The PDK used here is IHP SG13G2 with a modified .lib file: the timing, capacitance and power values were changed, while the .lef, .gds and wire RC files are unchanged. All results below are for the modified .lib, and differ from what the original PDK gives.

$ cat config.mk
export PLATFORM = ihp-sg13g2
export DESIGN_NAME = fifo_drain_serializer
export DESIGN_NICKNAME = d
export VERILOG_FILES = /design/src/rtl/fifo_drain_serializer.sv
export SDC_FILE = /design/constraint.sdc
export NUM_CORES = 1
export LEC_CHECK = 0
export ABC_AREA = 0
export BUFFER_PORTS_ARGS = -buffer_cell sg13g2_buf_4
export CAP_MARGIN = 20
export CELL_PAD_IN_SITES_DETAIL_PLACEMENT = 0
export CELL_PAD_IN_SITES_GLOBAL_PLACEMENT = 1
export CORE_ASPECT_RATIO = 1.4
export CORE_UTILIZATION = 40
export CTS_CLUSTER_SIZE = 4
export DETAILED_ROUTE_END_ITERATION = 6
export HOLD_SLACK_MARGIN = 0.03
export LIB_FILES = /design/modified/sg13g2_stdcell_typ_1p20V_25C.lib
export PLACE_DENSITY_LB_ADDON = 0.1
export SLEW_MARGIN = 10
export SYNTH_ARGS = -nofsm -noshare
export SYNTH_HDL_FRONTEND = slang
export SYNTH_SLANG_ARGS = --single-unit
$ cat constraint.sdc
create_clock -name clk -period 1 [get_ports clk]
set_clock_uncertainty 0.1 [all_clocks]
set_input_delay 0.05 -clock clk [delete_from_list [all_inputs] [get_ports clk]]
set_output_delay 0.05 -clock clk [all_outputs]
set_load 0.02 [all_outputs]
$ cat src/rtl/fifo_drain_serializer.sv
// Drains 384-bit words from a first-word-fall-through FIFO and re-emits each
// as DATA_WIDTH/OUT_WIDTH narrow valid/ready beats, LSB slice first, with out_last.
module fifo_drain_serializer #(
  parameter int DATA_WIDTH = 384,
  parameter int OUT_WIDTH  = 32,
  parameter int CNT_WIDTH  = 4
) (
  input  logic                  clk,
  input  logic                  reset,
  input  logic                  en,
  input  logic                  fifo_empty,
  input  logic [DATA_WIDTH-1:0] fifo_r_data,
  output logic                  fifo_r_en,
  output logic [OUT_WIDTH-1:0]  out_data,
  output logic                  out_valid,
  input  logic                  out_ready,
  output logic                  out_last,
  output logic                  busy
);

  localparam int BEATS = DATA_WIDTH / OUT_WIDTH;
  localparam logic [CNT_WIDTH-1:0] LAST_BEAT = CNT_WIDTH'(BEATS - 1);

  typedef enum logic {
    IDLE = 1'b0,
    SEND = 1'b1
  } state_t;

  state_t                  state_q;
  logic [DATA_WIDTH-1:0]   shreg_q;
  logic [CNT_WIDTH-1:0]    beat_cnt_q;

  logic at_last;
  logic word_done;
  logic pop;

  // Handshake: a beat transfers on a rising edge where out_valid && out_ready;
  // once out_valid is high, out_data/out_last hold until that transfer.
  // A FIFO word is consumed on an edge where fifo_r_en is high.
  assign at_last   = (beat_cnt_q == LAST_BEAT);
  assign word_done = (state_q == SEND) && out_ready && at_last;
  assign pop       = en && !fifo_empty && ((state_q == IDLE) || word_done);
  assign fifo_r_en = pop && reset;

  assign out_valid = (state_q == SEND);
  assign busy      = (state_q == SEND);
  assign out_data  = shreg_q[OUT_WIDTH-1:0];
  assign out_last  = (state_q == SEND) && at_last;

  always_ff @(posedge clk) begin
    if (!reset) begin
      state_q    <= IDLE;
      shreg_q    <= '0;
      beat_cnt_q <= '0;
    end else begin
      case (state_q)
        IDLE: begin
          if (pop) begin
            shreg_q    <= fifo_r_data;
            beat_cnt_q <= '0;
            state_q    <= SEND;
          end
        end
        SEND: begin
          if (out_ready) begin
            if (!at_last) begin
              shreg_q    <= shreg_q >> OUT_WIDTH;
              beat_cnt_q <= beat_cnt_q + CNT_WIDTH'(1);
            end else if (pop) begin
              // Reload on the last accepted beat keeps back-to-back words gap-free.
              shreg_q    <= fifo_r_data;
              beat_cnt_q <= '0;
            end else begin
              state_q <= IDLE;
            end
          end
        end
        default: state_q <= IDLE;
      endcase
    end
  end

endmodule

$ cat ihp-sg13g2_excerpts/config.mk
# Some lines of ihp-sg13g2/config.mk
# A value set with ?= is a default, which the design's own settings replace.
export DONT_USE_CELLS += \
sg13g2_lgcp_1 \
sg13g2_sighold \
sg13g2_slgcp_1 \
sg13g2_dfrbp_2
export IO_PLACER_V ?= Metal2
export IO_PLACER_H ?= Metal3
export CORE_MARGIN ?= 17.5
export PLACE_DENSITY ?= 0.65
export MIN_ROUTING_LAYER    ?= Metal2
export MAX_ROUTING_LAYER    ?= Metal5
$ cat ihp-sg13g2_excerpts/tech.lef
# Some lines of ihp-sg13g2/lef/sg13g2_tech.lef
LAYER Metal2
  TYPE ROUTING ;
  DIRECTION VERTICAL ;
  PITCH 0.48 ;
  WIDTH 0.20 ;
END Metal2
LAYER Metal3
  TYPE ROUTING ;
  DIRECTION HORIZONTAL ;
  PITCH 0.42 ;
  WIDTH 0.20 ;
END Metal3
LAYER Metal4
  TYPE ROUTING ;
  DIRECTION VERTICAL ;
  PITCH 0.48 ;
  WIDTH 0.20 ;
END Metal4
LAYER Metal5
  TYPE ROUTING ;
  DIRECTION HORIZONTAL ;
  PITCH 0.42 ;
  WIDTH 0.20 ;
END Metal5
# Some lines of ihp-sg13g2/lef/sg13g2_stdcell.lef
SITE CoreSite
  CLASS CORE ;
  SIZE 0.48 BY 3.78 ;
END CoreSite
$ cat ihp-sg13g2_excerpts/setRC.tcl
# Some lines of ihp-sg13g2/setRC.tcl
# kohm/um and pF/um, for estimates until the routed wires are extracted.
set_layer_rc -layer Metal2 -resistance 2.53519E-03 -capacitance 1.69121E-04
set_layer_rc -layer Metal3 -resistance 1.54329E-03 -capacitance 1.82832E-04
set_layer_rc -layer Metal4 -resistance 6.31424E-04 -capacitance 1.66454E-04
set_layer_rc -layer Metal5 -resistance 6.84051E-04 -capacitance 8.57431E-05
set_wire_rc -signal -resistance 2.07259E-03 -capacitance 1.73072E-04
set_wire_rc -clock -resistance 2.48603E-03 -capacitance 1.44812E-04
$ cat ihp-sg13g2_excerpts/modified/cells.lib
/* modified .lib (not the original values) */
/* Excerpt of the modified library that the flow read. It holds, for a selection of cell families,
   the type with the most total area after synthesis of run 1. It also covers part of the worst
   setup path after layout of run 1. Delay tables are given for some arcs of that path, cut to the
   rows and columns near its slews and loads. Of an arc's conditions, only those that set its delay
   on the path are kept. The other tables are samples, cut to their first index points. Everything
   else is left out. */
/* /design/modified/sg13g2_stdcell_typ_1p20V_25C.lib (modified) */
library (sg13g2_stdcell_typ_1p20V_25C) {
  delay_model : table_lookup;
  capacitive_load_unit (1,pf);
  leakage_power_unit : "1pW";
  time_unit : "1ns";
  voltage_unit : "1V";
  nom_voltage : 1.2;
  power_lut_template (POWER_7x7ds1) {
    variable_1 : input_transition_time;
    variable_2 : total_output_net_capacitance;
  }
  lu_table_template (TIMING_DELAY_7x7ds1) {
    variable_1 : input_net_transition;
    variable_2 : total_output_net_capacitance;
  }
  power_lut_template (passive_POWER_7x1ds1) {
    variable_1 : input_transition_time;
  }
  cell (sg13g2_a221oi_1) {
    area : 14.5152;
    cell_leakage_power : 99.4493;
    pin (Y) {
      direction : "output";
      function : "!((A1*A2)+(B1*B2)+C1)";
      timing () {
        related_pin : "C1";
        timing_sense : negative_unate;
        timing_type : combinational;
        when : "(!A1 * !A2 * B1 * !B2)";
        cell_rise (TIMING_DELAY_7x7ds1) {
          index_1 ("0.0186, 0.0966, 0.174");
          index_2 ("0.001, 0.0234");
          values ( \
            "0.0492767, 0.184587", \
            "0.0722791, 0.210746", \
            "0.0885265, 0.23672" \
          );
        }
      }
      internal_power () {
        related_pin : "C1";
        rise_power (POWER_7x7ds1) {
          index_1 ("0.0186, 0.0966, 0.174");
          index_2 ("0.001, 0.0234");
          values ( \
            "0.00523582, 0.00567481", \
            "0.00503452, 0.00533905", \
            "0.00522362, 0.00534601" \
          );
        }
      }
    }
    pin (A1) {
      direction : "input";
      capacitance : 0.00323354;
    }
    pin (A2) {
      direction : "input";
      capacitance : 0.00327269;
    }
    pin (B1) {
      direction : "input";
      capacitance : 0.00318774;
    }
    pin (B2) {
      direction : "input";
      capacitance : 0.00329244;
    }
    pin (C1) {
      direction : "input";
      capacitance : 0.00311293;
    }
  }
  cell (sg13g2_and2_1) {
    area : 9.072;
    cell_leakage_power : 61.9245;
    pin (X) {
      direction : "output";
      function : "(A*B)";
      timing () {
        related_pin : "A";
        timing_sense : positive_unate;
        timing_type : combinational;
        cell_rise (TIMING_DELAY_7x7ds1) {
          index_1 ("0.0186, 0.0966");
          index_2 ("0.001, 0.0234, 0.039");
          values ( \
            "0.0583418, 0.118872, 0.157331", \
            "0.0866687, 0.148056, 0.186447" \
          );
        }
      }
    }
    pin (A) {
      direction : "input";
      capacitance : 0.00233916;
    }
    pin (B) {
      direction : "input";
      capacitance : 0.00233323;
    }
  }
  cell (sg13g2_buf_2) {
    area : 9.072;
    pin (X) {
      direction : "output";
      function : "A";
      timing () {
        related_pin : "A";
        timing_sense : positive_unate;
        timing_type : combinational;
        cell_rise (TIMING_DELAY_7x7ds1) {
          index_1 ("0.0186, 0.0966, 0.174");
          index_2 ("0.001, 0.0468");
          values ( \
            "0.0398085, 0.0896034", \
            "0.066391, 0.116953", \
            "0.0835904, 0.135205" \
          );
        }
      }
    }
    pin (A) {
      direction : "input";
      capacitance : 0.00303834;
    }
  }
  cell (sg13g2_buf_8) {
    area : 23.5872;
    cell_leakage_power : 415.614;
    pin (X) {
      direction : "output";
      function : "A";
      timing () {
        related_pin : "A";
        timing_sense : positive_unate;
        timing_type : combinational;
        cell_rise (TIMING_DELAY_7x7ds1) {
          index_1 ("0.0186, 0.0966");
          index_2 ("0.001, 0.1872");
          values ( \
            "0.039668, 0.0913848", \
            "0.0665117, 0.119063" \
          );
        }
      }
    }
    pin (A) {
      direction : "input";
      capacitance : 0.0099363;
    }
  }
  cell (sg13g2_dfrbpq_1) {
    area : 48.9888;
    cell_leakage_power : 382.887;
    pin (Q) {
      direction : "output";
      function : "IQ";
    }
    pin (CLK) {
      direction : "input";
      capacitance : 0.00315744;
      internal_power () {
        rise_power (passive_POWER_7x1ds1) {
          index_1 ("0.0186, 0.0966");
          values ( \
            "0.0187796, 0.0181228" \
          );
        }
      }
    }
    pin (D) {
      direction : "input";
      capacitance : 0.00161837;
    }
    pin (RESET_B) {
      direction : "input";
      capacitance : 0.00579879;
    }
    ff (IQ,IQN) {
      clear : "RESET_B'";
      clocked_on : "CLK";
      next_state : "D";
    }
  }
  cell (sg13g2_dfrbpq_2) {
    area : 50.8032;
    pin (Q) {
      direction : "output";
      function : "IQ";
      timing () {
        related_pin : "CLK";
        timing_sense : non_unate;
        timing_type : rising_edge;
        cell_fall (TIMING_DELAY_7x7ds1) {
          index_1 ("0.0186, 0.0966");
          index_2 ("0.001, 0.0468, 0.078");
          values ( \
            "0.130101, 0.178752, 0.206098", \
            "0.159411, 0.208006, 0.235381" \
          );
        }
      }
    }
    pin (CLK) {
      direction : "input";
      capacitance : 0.00316813;
    }
    pin (D) {
      direction : "input";
      capacitance : 0.00162254;
    }
    pin (RESET_B) {
      direction : "input";
      capacitance : 0.00584902;
    }
    ff (IQ,IQN) {
      clear : "RESET_B'";
      clocked_on : "CLK";
      next_state : "D";
    }
  }
  cell (sg13g2_inv_1) {
    area : 5.4432;
    cell_leakage_power : 57.3329;
    pin (Y) {
      direction : "output";
      function : "!(A)";
      timing () {
        related_pin : "A";
        timing_sense : negative_unate;
        timing_type : combinational;
        cell_rise (TIMING_DELAY_7x7ds1) {
          index_1 ("0.0186, 0.0966, 0.174");
          index_2 ("0.001, 0.0234");
          values ( \
            "0.0217986, 0.0899907", \
            "0.0422234, 0.135022", \
            "0.0524269, 0.170692" \
          );
        }
      }
      internal_power () {
        related_pin : "A";
        rise_power (POWER_7x7ds1) {
          index_1 ("0.0186, 0.0966, 0.174");
          index_2 ("0.001, 0.0234, 0.039");
          values ( \
            "0.00226237, 0.00290927, 0.00290037", \
            "0.0022617, 0.00254917, 0.00266339", \
            "0.00253509, 0.00246617, 0.00253518" \
          );
        }
      }
    }
    pin (A) {
      direction : "input";
      capacitance : 0.0031542;
    }
  }
  cell (sg13g2_mux2_1) {
    area : 18.144;
    cell_leakage_power : 211.852;
    pin (X) {
      direction : "output";
      function : "(!S*A0)+(S*A1)";
      timing () {
        related_pin : "A0";
        timing_sense : positive_unate;
        timing_type : combinational;
        cell_rise (TIMING_DELAY_7x7ds1) {
          index_1 ("0.0186, 0.0966, 0.174");
          index_2 ("0.001, 0.0234");
          values ( \
            "0.055989, 0.106037", \
            "0.081157, 0.13144", \
            "0.0982836, 0.1492" \
          );
        }
      }
    }
    pin (A0) {
      direction : "input";
      capacitance : 0.00347569;
    }
    pin (A1) {
      direction : "input";
      capacitance : 0.00360576;
    }
    pin (S) {
      direction : "input";
      capacitance : 0.00631289;
    }
  }
  cell (sg13g2_nand2b_2) {
    area : 14.5152;
    pin (Y) {
      direction : "output";
      function : "!(!A_N*B)";
      timing () {
        related_pin : "A_N";
        timing_sense : positive_unate;
        timing_type : combinational;
        cell_fall (TIMING_DELAY_7x7ds1) {
          index_1 ("0.0186, 0.0966");
          index_2 ("0.001, 0.0468, 0.078");
          values ( \
            "0.0791608, 0.176939, 0.239676", \
            "0.115044, 0.213033, 0.275851" \
          );
        }
      }
    }
    pin (A_N) {
      direction : "input";
      capacitance : 0.00213369;
    }
    pin (B) {
      direction : "input";
      capacitance : 0.00544719;
    }
  }
  cell (sg13g2_nand4_1) {
    area : 10.8864;
    cell_leakage_power : 65.9317;
    pin (Y) {
      direction : "output";
      function : "!(A*B*C*D)";
    }
    pin (A) {
      direction : "input";
      capacitance : 0.0027849;
    }
    pin (B) {
      direction : "input";
      capacitance : 0.00292003;
    }
    pin (C) {
      direction : "input";
      capacitance : 0.0029382;
    }
    pin (D) {
      direction : "input";
      capacitance : 0.00290936;
    }
  }
  cell (sg13g2_nor2_1) {
    area : 7.2576;
    cell_leakage_power : 57.2172;
    pin (Y) {
      direction : "output";
      function : "!(A+B)";
      timing () {
        related_pin : "A";
        timing_sense : negative_unate;
        timing_type : combinational;
        cell_rise (TIMING_DELAY_7x7ds1) {
          index_1 ("0.0186, 0.0966, 0.174");
          index_2 ("0.001, 0.0234");
          values ( \
            "0.0494985, 0.204042", \
            "0.0774205, 0.240767", \
            "0.0925922, 0.272811" \
          );
        }
      }
    }
    pin (A) {
      direction : "input";
      capacitance : 0.00367922;
    }
    pin (B) {
      direction : "input";
      capacitance : 0.00353206;
    }
  }
  cell (sg13g2_o21ai_1) {
    area : 9.072;
    cell_leakage_power : 115.242;
    pin (Y) {
      direction : "output";
      function : "!((A1+A2)*B1)";
      timing () {
        related_pin : "A2";
        timing_sense : negative_unate;
        timing_type : combinational;
        cell_fall (TIMING_DELAY_7x7ds1) {
          index_1 ("0.0186, 0.0966");
          index_2 ("0.001, 0.0234");
          values ( \
            "0.042075, 0.14303", \
            "0.0669452, 0.180553" \
          );
        }
      }
    }
    pin (A1) {
      direction : "input";
      capacitance : 0.00279839;
    }
    pin (A2) {
      direction : "input";
      capacitance : 0.0027727;
    }
    pin (B1) {
      direction : "input";
      capacitance : 0.00266399;
    }
  }
  cell (sg13g2_tiehi) {
    area : 7.2576;
    cell_leakage_power : 33.0977;
    pin (L_HI) {
      direction : "output";
      function : "1";
    }
  }
  cell (sg13g2_xnor2_1) {
    area : 14.5152;
    cell_leakage_power : 91.5405;
    pin (Y) {
      direction : "output";
      function : "!(A^B)";
      timing () {
        related_pin : "A";
        timing_sense : non_unate;
        timing_type : combinational;
        cell_rise (TIMING_DELAY_7x7ds1) {
          index_1 ("0.0186, 0.0966");
          index_2 ("0.001, 0.0234, 0.039");
          values ( \
            "0.0582038, 0.199464, 0.295691", \
            "0.0876734, 0.233884, 0.330501" \
          );
        }
      }
    }
    pin (A) {
      direction : "input";
      capacitance : 0.00545314;
    }
    pin (B) {
      direction : "input";
      capacitance : 0.00493566;
    }
  }
}
Results with the modified .lib:
Cells and area after synthesis of run 1, for the excerpt's cell types
{"cell_type": "dfrbpq_1", "n": 389, "total_area_um2": 19056.6}
{"cell_type": "a221oi_1", "n": 352, "total_area_um2": 5109.4}
{"cell_type": "inv_1", "n": 738, "total_area_um2": 4017.1}
{"cell_type": "o21ai_1", "n": 389, "total_area_um2": 3529.0}
{"cell_type": "buf_8", "n": 73, "total_area_um2": 1721.9}
{"cell_type": "nand4_1", "n": 33, "total_area_um2": 359.3}
{"cell_type": "buf_2", "n": 27, "total_area_um2": 244.9}
{"cell_type": "nor2_1", "n": 6, "total_area_um2": 43.5}
{"cell_type": "mux2_1", "n": 2, "total_area_um2": 36.3}
{"cell_type": "and2_1", "n": 3, "total_area_um2": 27.2}
{"cell_type": "nand2b_2", "n": 1, "total_area_um2": 14.5}
{"cell_type": "xnor2_1", "n": 1, "total_area_um2": 14.5}
{"cell_type": "tiehi", "n": 1, "total_area_um2": 7.3}
{"cell_type": "other types (13)", "n": 126, "total_area_um2": 1315.4}
{"cell_type": "total", "n": 2141, "total_area_um2": 35496.8}

Slew, load and delay along the final worst setup path of run 1
Loads are pin plus wire capacitance. Wire resistance can move a delay away from a plain table lookup.
{"block": "layout_path_start", "kind": "register to register", "launch_clock_arrival_ns": 0.2288}
{"cell_type": "dfrbpq_2", "pins": "CLK -> Q", "edge_in_out": "rise -> fall", "wire_delay_in_ns": 0.0000, "input_slew_ns": 0.0151, "output_load_pF": 0.0060, "cell_delay_ns": 0.1340, "out_arrival_ns": 0.3629}
{"cell_type": "nand2b_2", "pins": "A_N -> Y", "edge_in_out": "fall -> fall", "wire_delay_in_ns": 0.0000, "input_slew_ns": 0.0186, "output_load_pF": 0.0093, "cell_delay_ns": 0.0968, "out_arrival_ns": 0.4597}
{"cell_type": "o21ai_1", "pins": "A1 -> Y", "edge_in_out": "fall -> rise", "wire_delay_in_ns": 0.0001, "input_slew_ns": 0.0408, "output_load_pF": 0.0096, "cell_delay_ns": 0.1452, "out_arrival_ns": 0.6051}
{"cell_type": "buf_2", "pins": "A -> X", "edge_in_out": "rise -> rise", "wire_delay_in_ns": 0.0001, "input_slew_ns": 0.1371, "output_load_pF": 0.0129, "cell_delay_ns": 0.0886, "out_arrival_ns": 0.6938}
{"cell_type": "buf_8", "pins": "A -> X", "edge_in_out": "rise -> rise", "wire_delay_in_ns": 0.0002, "input_slew_ns": 0.0292, "output_load_pF": 0.0441, "cell_delay_ns": 0.0550, "out_arrival_ns": 0.7490}
{"cell_type": "buf_16", "pins": "A -> X", "edge_in_out": "rise -> rise", "wire_delay_in_ns": 0.0008, "input_slew_ns": 0.0245, "output_load_pF": 0.0687, "cell_delay_ns": 0.0504, "out_arrival_ns": 0.8002}
{"cell_type": "buf_16", "pins": "A -> X", "edge_in_out": "rise -> rise", "wire_delay_in_ns": 0.0018, "input_slew_ns": 0.0215, "output_load_pF": 0.1270, "cell_delay_ns": 0.0550, "out_arrival_ns": 0.8570}
{"cell_type": "buf_16", "pins": "A -> X", "edge_in_out": "rise -> rise", "wire_delay_in_ns": 0.0080, "input_slew_ns": 0.0347, "output_load_pF": 0.0785, "cell_delay_ns": 0.0556, "out_arrival_ns": 0.9206}
{"cell_type": "buf_16", "pins": "A -> X", "edge_in_out": "rise -> rise", "wire_delay_in_ns": 0.0008, "input_slew_ns": 0.0233, "output_load_pF": 0.0247, "cell_delay_ns": 0.0447, "out_arrival_ns": 0.9662}
{"cell_type": "o21ai_1", "pins": "A2 -> Y", "edge_in_out": "rise -> fall", "wire_delay_in_ns": 0.0001, "input_slew_ns": 0.0144, "output_load_pF": 0.0104, "cell_delay_ns": 0.0829, "out_arrival_ns": 1.0492}
{"cell_type": "a221oi_1", "pins": "C1 -> Y", "edge_in_out": "fall -> rise", "wire_delay_in_ns": 0.0002, "input_slew_ns": 0.0837, "output_load_pF": 0.0095, "cell_delay_ns": 0.1209, "out_arrival_ns": 1.1703}
{"block": "layout_path_end", "arrival_time_ns": 1.1704, "t_required_ns": 1.0213, "slack_ns": -0.1492}

Results with the modified .lib:
==> metrics, run 1 <==
outcome finished, violations left; violated checks max-fanout violations, negative setup slack; cell with the most instances after synthesis sg13g2_inv_1; average vias per placed instance roughly 5.2; sequential group share of total power 0.554; slew at the pin closest to its max-slew limit approximately 190 ps; post-detail-place hpwl around 69000 µm; Placed Area 45700 µm²; Worst R2R Path Depth 10; static leakage roughly 1400 nW; wire length on Metal2 about 50000 µm; Final Wtd Congestion about 0.57; overall routing resource usage 0.112; max-cap viol count 0; residual DRC count 0; sum of buffers and inverters on the critical path 6; Clock power frac 0.352; wire per inst 26.4 µm; number of buffers added by the clock tree synthesis step approximately 120; largest voltage drop on the vdd net approximately 0.034 V; pin count of the biggest net entering global routing 17; post-synthesis compound-gate area fraction 0.245; standard cell with the maximum stage delay on the critical path sg13g2_o21ai_1; predominant post-synthesis flop cell sg13g2_dfrbpq_1; insertion delay of the later-clocked pin in the worst-skew pair between 200 and 250 ps; Clock Tree Root sg13g2_buf_16; Slew headroom 0.925; f_max 870 MHz; final max-slew violation count 0; top-area cell type share of the netlist area 0.537; drt total wl 97500 µm; count of routing violations after the opening detailed-route iteration roughly 1100; Detailed Routing Iterations Pass 1 5; total standard cell area after synthesis ~35000 µm²; Net Sw Frac 0.148; Cell Pwr Density around 1100 nW/µm²; Critical Path Max Stage Delay 150 ps; Post-Place Cells just over 3000; average cell area after synthesis ~17 µm²; number of antenna violations at the first check in global routing 0; critical path required time 1020 ps; CP Class flop to flop; post-layout instance area around 64000 µm²; cell depth of the worst setup path 10; maximum level of the CTS H-tree 4; aggregate global routing overflow 0; cell repeated most along the worst path sg13g2_buf_16; design internal power between 0.06 and 0.07 W; ant diodes 0; clock slew at reported path FFs 20 ps; final cell count without fillers between 3000 and 4000; initial cell density of the core 0.407; first-pass GRT wire length about 150000 µm; post-synthesis register bit count just under 400; power share of the combinational group 0.093; count of vias placed by the detailed router 19188; Final ANT Viol Nets 0; combinational family with the most area after synthesis compound AO/OA/AOI/OAI gates; max-fanout violation count 1; largest cells by area after synthesis sg13g2_dfrbpq_1 (54%), sg13g2_a221oi_1 (14%), sg13g2_inv_1 (11%); I/O pin count approximately 430; Floorplan Core Area around 87000 µm²; cells traversed along the worst timing path nand2b_2 -> o21ai_1 -> buf_2 -> buf_8 -> buf_16 -> buf_16 -> buf_16 -> buf_16 -> o21ai_1 -> a221oi_1; Synth Warn # 1; number of buffers inserted by port buffering between 400 and 500; library cell with the largest summed area after synthesis sg13g2_dfrbpq_1; part of the Yosys area used for sequential elements 0.537; layout-stage area growth over the synthesis result 80.4%; number of setup violations in the final report about 390; total number of clock tree sinks a little under 400; share of final-layout standard cells stronger than drive strength 1 0.235; crit share post-route 1.15; final count of hold timing violations 0; via count of the first global-routing pass 21096; switching power 0.0104 W; simple-gate portion of the synthesized area 0.0152; Longest Clk Path Bufs 3; crit-path max FO 8; startpoint types flop; xor-xnor portion of the synthesized cell area 0.000409; Worst Slack Setup Final -149 ps; length of routed Metal4 wiring roughly 1400 µm; area of the die approximately 110000 µm²; Arrival @ worst endpoint 1170 ps; endpoint kind of the worst setup timing path flop; Crit path max-delay family buffers and inverters; total power consumption of the routed design 0.0705 W; number of distinct library cells after synthesis 26; Metal3 routed WL approximately 46000 µm; Post-synth top cells sg13g2_inv_1 (738), sg13g2_dfrbpq_1 (389), sg13g2_o21ai_1 (389); instance count of the mapped netlist roughly 2100; die width between 200 and 300 µm; cell row count 92; number of well taps 0; setup repair after global routing missed its margin true; Vert. Die Dim approximately 390 µm; final-stage net count about 4100; number of stages on the worst hold path 6; Worst Hold Class input pin to flop; clock tree from TritonCTS done; minimum period implied by the final worst setup slack 1150 ps; internal reg-to-reg setup slack -150 ps; multiplexer share of the synthesized area 0.00102
==> stage by stage <==
| stage | worst slack, ps | hold WS, ps | setup TNS (ps) | utilization |
|---|---|---|---|---|
| 3_5_place_dp | -328 | 93.7 | -50120 | 0.523 |
| 5_1_grt | -216 | 41.8 | -51330 | 0.733 |
| 2_1_floorplan | -35.7 | 44.4 | -10170 | - |
| 3_3_place_gp | -113 | 91.8 | -27910 | 0.523 |
| 6_report | -149 | 93.1 | -33230 | 0.733 |
| 4_1_cts | -140 | 31.7 | -28390 | 0.708 |
==> placed cells by master, fill, tap and decap left out, types with 2 or more instances in the layout <==
master / Yosys / final
sg13g2_dfrbpq_1: 389 / 387
sg13g2_nor2_1: 6 / 6
sg13g2_o21ai_1: 389 / 389
sg13g2_a22oi_1: 2 / 2
sg13g2_buf_1: 79 / 120
sg13g2_nand2_1: 5 / 4
sg13g2_inv_1: 738 / 738
sg13g2_dlygate4sd3_1: 0 / 394
sg13g2_dfrbpq_2: 0 / 2
sg13g2_and2_1: 3 / 2
sg13g2_inv_2: 1 / 2
sg13g2_buf_16: 5 / 270
sg13g2_buf_4: 25 / 437
sg13g2_nand4_1: 33 / 33
sg13g2_a221oi_1: 352 / 352
sg13g2_a21oi_1: 3 / 3
sg13g2_mux2_1: 2 / 2
sg13g2_buf_8: 73 / 107
sg13g2_tiehi: 1 / 389
sg13g2_buf_2: 27 / 42
sg13g2_and2_2: 1 / 2
==> what timing repair did <==
item | in CTS | in global routing
gates cloned | 0 | 0
hold endpoints to repair | 389 | 0
setup buffers | 46 | 37
pin swaps | 100 | 161
hold buffers | 394 | 0
setup endpoints to repair | 381 | 387
gates resized for setup | 307 | 170
==> layer usage <==
metal / share of wire / vias up / track usage
Metal5: 0.000021 / - / 0
Metal1: - / 10199 / -
Metal3: 0.48 / 257 / 0.194
Metal2: 0.51 / 8730 / 0.257
Metal4: 0.014 / 2 / 0.000611
==> layout make-up <==
class	count	area [µm²]
fill	3498	23300
timing repair buffer	1236	22900
sequential	389	19100
multi-input combinational	803	9290
clock buffer	134	5890
inverter	739	4040
tie	389	2820
clock inverter	2	12.7
==> cells by family after synthesis <==
| group | Yosys count |
|---|---|
| other cells | 1 |
| flops | 389 |
| xor+xnor | 1 |
| mux | 2 |
| compound gates | 746 |
| simple gates | 54 |
| buf+inv | 948 |
==> worst paths after layout <==
path | startpoint | to
setup / recovery | beat_cnt_q[2] | shreg_q[102]
hold / removal | fifo_empty | beat_cnt_q[3]
setup reg to reg | beat_cnt_q[2] | shreg_q[102]
hold reg to reg | shreg_q[225] | shreg_q[225]
==> sequential cells by signal, indices dropped and copies added, names as in the netlist <==
signal,count
shreg_q,384
beat_cnt_q,4
busy,1
==> power groups by stage <==
stage | clock, W | combinational (W) | sequential (W)
3_3_place_gp | 0 | 0.00409 | 0.0392
4_1_cts | 0.0249 | 0.00604 | 0.0391
3_5_place_dp | 0 | 0.00414 | 0.0392
2_1_floorplan | 0 | 0.00242 | 0.0391
5_1_grt | 0.0257 | 0.00705 | 0.0392
6_report | 0.0249 | 0.00658 | 0.0391
==> worst reg2reg max path: cells and delay by family, from the launching register on <==
family | cells | stage delay (ps)
DFF | 1 | 130
and+or+nand+nor | 1 | 100
AOI/OAI and AO/OA | 3 | 350
buffers and inverters | 6 | 370
No activity file was read; power rests on OpenSTA's default activity.
==> run 2: changes to the inputs <==
--- a/config.mk
+++ b/config.mk
@@ -16,7 +16,8 @@
 export DETAILED_ROUTE_END_ITERATION = 6
 export HOLD_SLACK_MARGIN = 0.03
 export LIB_FILES = /design/modified/sg13g2_stdcell_typ_1p20V_25C.lib
-export PLACE_DENSITY_LB_ADDON = 0.1
+export MAX_ROUTING_LAYER = Metal4
+export PLACE_DENSITY = 0.77
 export SLEW_MARGIN = 10
 export SYNTH_ARGS = -nofsm -noshare
 export SYNTH_HDL_FRONTEND = slang
Results with the modified .lib:
==> metrics, run 2 (synthesis results as in run 1) <==
outcome finished, violations left; violated checks max-fanout violations, negative setup slack; insertion delay of the later-clocked pin in the worst-skew pair 240 ps; endpoint kind of the worst setup timing path flop; cell row count between 90 and 100; Cell Pwr Density about 1100 nW/µm²; average vias per placed instance 5.51; share of final-layout standard cells stronger than drive strength 1 0.237; clock tree from TritonCTS done; slew at the pin closest to its max-slew limit approximately 200 ps; number of setup violations in the final report approximately 390; I/O pin count roughly 430; Worst Hold Class input pin to flop; static leakage between 1000 and 1500 nW; max-fanout violation count 1; die width approximately 290 µm; Final ANT Viol Nets 0; CP Class flop to flop; aggregate global routing overflow 0; initial cell density of the core 0.407; via count of the first global-routing pass 21552; final count of hold timing violations 0; Vert. Die Dim about 390 µm; count of routing violations after the opening detailed-route iteration ~1400; critical path required time between 1000 and 1500 ps; post-detail-place hpwl just over 70000 µm; number of buffers added by the clock tree synthesis step 115; internal reg-to-reg setup slack -170 ps; Slew headroom 0.920; total power consumption of the routed design slightly above 0.07 W; wire per inst roughly 30 µm; number of well taps 0; Final Wtd Congestion around 0.76; max-cap viol count 0; worst hold slack a little over 100 ps; startpoint types flop; clock slew at reported path FFs roughly 10 ps; area of the die between 100000 and 150000 µm²; Worst Slack Setup Final -172 ps; commonest non-fill, non-tap cells in the layout sg13g2_inv_1 (738), sg13g2_buf_4 (436), sg13g2_o21ai_1 (389), sg13g2_tiehi (389), sg13g2_dlygate4sd3_1 (389); residual DRC count 0; number of flip-flops under the largest register name approximately 380; layout-stage area growth over the synthesis result 80.7%; number of buffers inserted by port buffering approximately 420; startpoint of the tightest hold check path en; ant diodes 0; crit share post-route 1.17; Detailed Routing Iterations Pass 1 5; number of antenna violations at the first check in global routing 0; most flop-heavy register shreg_q; minimum period implied by the final worst setup slack 1170 ps; f_max about 850 MHz; maximum level of the CTS H-tree 4; beginning of the critical path beat_cnt_q[2]; setup repair after global routing missed its margin true; cells traversed along the worst timing path nand2b_2 -> o21ai_1 -> buf_2 -> buf_8 -> and2_2 -> buf_8 -> buf_16 -> buf_16 -> buf_16 -> buf_8 -> a221oi_1; drt total wl ~110000 µm; first-pass GRT wire length approximately 160000 µm; Critical Path Max Stage Delay around 140 ps; pin count of the biggest net entering global routing 17; startpoint of the most critical register-to-register path beat_cnt_q[2]; crit-path max FO 7; final-stage net count roughly 4100; Clock Tree Root sg13g2_buf_16; Setup crit end shreg_q[115]; total number of clock tree sinks roughly 390; Longest Clk Path Bufs 3; number of stages on the worst hold path 5; count of vias placed by the detailed router 20524; overall routing resource usage 0.166; Floorplan Core Area 87300 µm²; worst reg2reg endpoint shreg_q[115]; final max-slew violation count 0; standard cell with the maximum stage delay on the critical path sg13g2_dfrbpq_2; most common cell after layout, fill and taps aside sg13g2_inv_1; Arrival @ worst endpoint around 1200 ps; Worst R2R Path Depth 11; largest voltage drop on the vdd net just under 0.1 V
-- run 2: worst min-delay path by stage --
stage / slack [ps] / end
final: 100 / beat_cnt_q[2]
after global routing: 80 / beat_cnt_q[2]
after CTS: 50 / beat_cnt_q[2]
after detailed placement: 90 / shreg_q[26]
after global placement: 90 / shreg_q[51]
after floorplan: 40 / shreg_q[10]
-- run 2: layout make-up --
cell class,count,area [µm²]
fillers,3144,23100
inverters,739,4040
repair buffers,1271,23000
flip-flops and latches,389,19100
clock buffers,134,5890
clock inverters,2,12.7
multi-input cells,803,9290
tie cells,389,2820
-- run 2: what timing repair did --
item,4_1_cts,5_1_grt
hold endpoints to repair,389,0
setup endpoints to repair,387,388
hold buffers,389,0
setup buffers,46,74
pin swaps,171,158
gates resized for setup,255,239
-- run 2: power by group --
part | switching, W | internal, W | total, W
registers | 0.000485 | 0.0386 | 0.0391
logic | 0.00276 | 0.00397 | 0.00672
clock network | 0.00746 | 0.0174 | 0.0249
-- run 2: through the flow --
stage | worst slack [ps] | utilization | TNS [ps] | instance area (µm²) | std cells
6_report | -172 | 0.735 | -45380 | 64200 | 3727
4_1_cts | -127 | 0.699 | -29940 | 61000 | 3674
3_3_place_gp | -186 | 0.522 | -51080 | 45600 | 3102
2_1_floorplan | -35.7 | - | -10170 | 38400 | 2529
3_5_place_dp | -319 | 0.523 | -64630 | 45600 | 3106
5_1_grt | -255 | 0.735 | -71110 | 64200 | 3727
-- run 2: per-layer routing --
metal	up-vias	track usage	routed length, µm
Metal5	-	-	0
Metal2	9618	0.280	54900
Metal1	10279	-	-
Metal4	0	0.00478	4560
Metal3	627	0.204	51000
-- run 2: worst max-delay path: cells and delay by family, from the launching register on --
| kind | cells | cell delay (ps) |
|---|---|---|
| DFF | 1 | 140 |
| and+or+nand+nor | 2 | 220 |
| AOI/OAI and AO/OA | 2 | 170 |
| buffers and inverters | 7 | 430 |
==> run 3: changes to the inputs <==
==> constraint.sdc (replaced) <==
create_clock -name clk -period 1 [get_ports clk]
set_clock_uncertainty 0.1 [all_clocks]
set_input_delay 0.1 -clock clk [delete_from_list [all_inputs] [get_ports clk]]
set_output_delay 0.1 -clock clk [all_outputs]
set_load 0.02 [all_outputs]
Results with the modified .lib:
==> metrics, run 3 (synthesis results as in run 1) <==
outcome finished, violations left; violated checks max-fanout violations, negative setup slack; Placed Area approximately 46000 µm²; first-pass GRT wire length between 150000 and 200000 µm; max-cap viol count 0; Slew headroom 0.912; startpoint of the most critical register-to-register path beat_cnt_q[2]; topmost layer with routed signal wires Metal4; max-fanout violation count 1; Final Wtd Congestion between 0.7 and 0.8; maximum level of the CTS H-tree 4; f_max just over 800 MHz; standard cell with the maximum stage delay on the critical path sg13g2_o21ai_1; Worst R2R Path Depth 11; power share of the combinational group 0.094; number of buffers added by the clock tree synthesis step 115; ant diodes 0; endpoint kind of the worst setup timing path flop; Worst Slack Setup Final -235 ps; drt total wl about 110000 µm; Floorplan Core Area roughly 87000 µm²; worst reg2reg endpoint shreg_q[236]; Clock power frac 0.353; share of final-layout standard cells stronger than drive strength 1 0.237; final count of hold timing violations 0; clock slew at reported path FFs roughly 10 ps; post-detail-place hpwl 71700 µm; slew at the pin closest to its max-slew limit 219 ps; clock tree from TritonCTS done; final max-slew violation count 0; die width 287 µm; insertion delay of the later-clocked pin in the worst-skew pair 230 ps; crit-path max FO 7; internal reg-to-reg setup slack -240 ps; Worst Hold Class input pin to flop; Arrival @ worst endpoint around 1300 ps; count of vias placed by the detailed router between 20000 and 25000; sequential group share of total power 0.553; most common cell after layout, fill and taps aside sg13g2_inv_1; total power consumption of the routed design about 0.07 W; via count of the first global-routing pass between 20000 and 25000; worst hold slack ~100 ps; critical path required time between 1000 and 1500 ps; setup slack at placement -394 ps; residual DRC count 0; crit share post-route 1.24; Cell Pwr Density between 1000 and 1500 nW/µm²; Final ANT Viol Nets 0; beginning of the critical path beat_cnt_q[2]; most flop-heavy register shreg_q; Detailed Routing Iterations Pass 1 5; number of buffers inserted by port buffering about 420; area of the die about 110000 µm²; wire per inst 29.4 µm; setup repair after global routing missed its margin true; Critical Path Max Stage Delay between 100 and 150 ps; Longest Clk Path Bufs 3; overall routing resource usage 0.169; startpoint types flop; Setup crit end shreg_q[236]; final-stage net count between 4000 and 5000; count of routing violations after the opening detailed-route iteration around 1400; Clock Tree Root sg13g2_buf_16; cells traversed along the worst timing path nand2b_2 -> o21ai_1 -> buf_2 -> buf_2 -> buf_8 -> buf_16 -> buf_16 -> buf_2 -> buf_16 -> o21ai_1 -> a221oi_1; minimum period implied by the final worst setup slack approximately 1200 ps; number of antenna violations at the first check in global routing 0; number of setup violations in the final report between 300 and 400; CP Class flop to flop; utilization of the core after routing 0.731; total number of clock tree sinks ~390; number of well taps 0; I/O pin count between 400 and 500; cell row count 92; aggregate global routing overflow 0; layout-stage area growth over the synthesis result 79.9%; design internal power roughly 0.060 W; average vias per placed instance 5.53; commonest non-fill, non-tap cells in the layout sg13g2_inv_1 (738), sg13g2_buf_4 (434), sg13g2_o21ai_1 (389), sg13g2_tiehi (389), sg13g2_dlygate4sd3_1 (387); post-layout instance area about 64000 µm²; initial cell density of the core 0.407; largest voltage drop on the vdd net approximately 0.019 V; wire length on Metal2 between 50000 and 60000 µm; Vert. Die Dim just under 400 µm; Metal3 routed WL between 50000 and 60000 µm; Net Sw Frac 0.152; length of routed Metal4 wiring 3870 µm; static leakage approximately 1400 nW; pin count of the biggest net entering global routing 17; number of flip-flops under the largest register name 384; switching power 0.0108 W
run 3: cell count changes in the layout (fill, tap and decap cells not counted), sizes merged:
cell | before | now
buf | 1016 | 1010
dlygate4sd3 | 389 | 387
run 3: power by group through the flow:
stage | clock (W) | combinational [W] | sequential [W]
after detailed placement | 0 | 0.00420 | 0.0393
after global placement | 0 | 0.00411 | 0.0392
after floorplan | 0 | 0.00242 | 0.0391
after global routing | 0.0257 | 0.00710 | 0.0392
after CTS | 0.0250 | 0.00601 | 0.0391
final | 0.0250 | 0.00666 | 0.0391
run 3: area by class of cell:
type / instances / area [µm²]
fillers: 3247 / 23500
repair buffers: 1264 / 22700
flip-flops and latches: 389 / 19100
multi-input cells: 803 / 9280
clock buffers: 133 / 5880
inverters: 739 / 4040
tie cells: 389 / 2820
clock inverters: 2 / 12.7
run 3: stage by stage:
| step | std cells | setup TNS, ps |
|---|---|---|
| global route | 3719 | -91720 |
| global placement | 3111 | -45140 |
| detailed placement | 3117 | -46040 |
| finish | 3719 | -58360 |
| floorplan | 2529 | -10170 |
| CTS | 3679 | -47540 |
run 3: metal layers:
metal	GRT usage	up-vias
Metal2	0.286	9667
Metal4	0.00470	0
Metal1	-	10277
Metal3	0.208	632
Metal5	-	-
run 3: repair_timing:
item / CTS / global route
setup endpoints to repair: 386 / 387
pin swaps: 71 / 92
gates resized for setup: 283 / 147
endpoints found under the hold margin: 389 / 0
hold buffers: 387 / 0
setup buffers: 45 / 53
run 3: worst min-delay path by stage:
stage | from | end | slack, ps | depth (start not counted)
after CTS | out_ready | beat_cnt_q[1] | 40 | 6
after floorplan | fifo_r_data[10] | shreg_q[10] | 90 | 2
final | out_ready | beat_cnt_q[1] | 100 | 6
after global placement | shreg_q[371] | shreg_q[371] | 130 | 2
after global routing | out_ready | beat_cnt_q[1] | 90 | 6
after detailed placement | shreg_q[234] | shreg_q[234] | 140 | 2
run 3: worst max-delay path, delay by kind of cell, from the launching register on:
kind / cells / cell delay [ps]
AND/OR/NAND/NOR: 1 / 110
AO/OA/AOI/OAI: 3 / 330
buffers and inverters: 7 / 440
flip-flops: 1 / 130
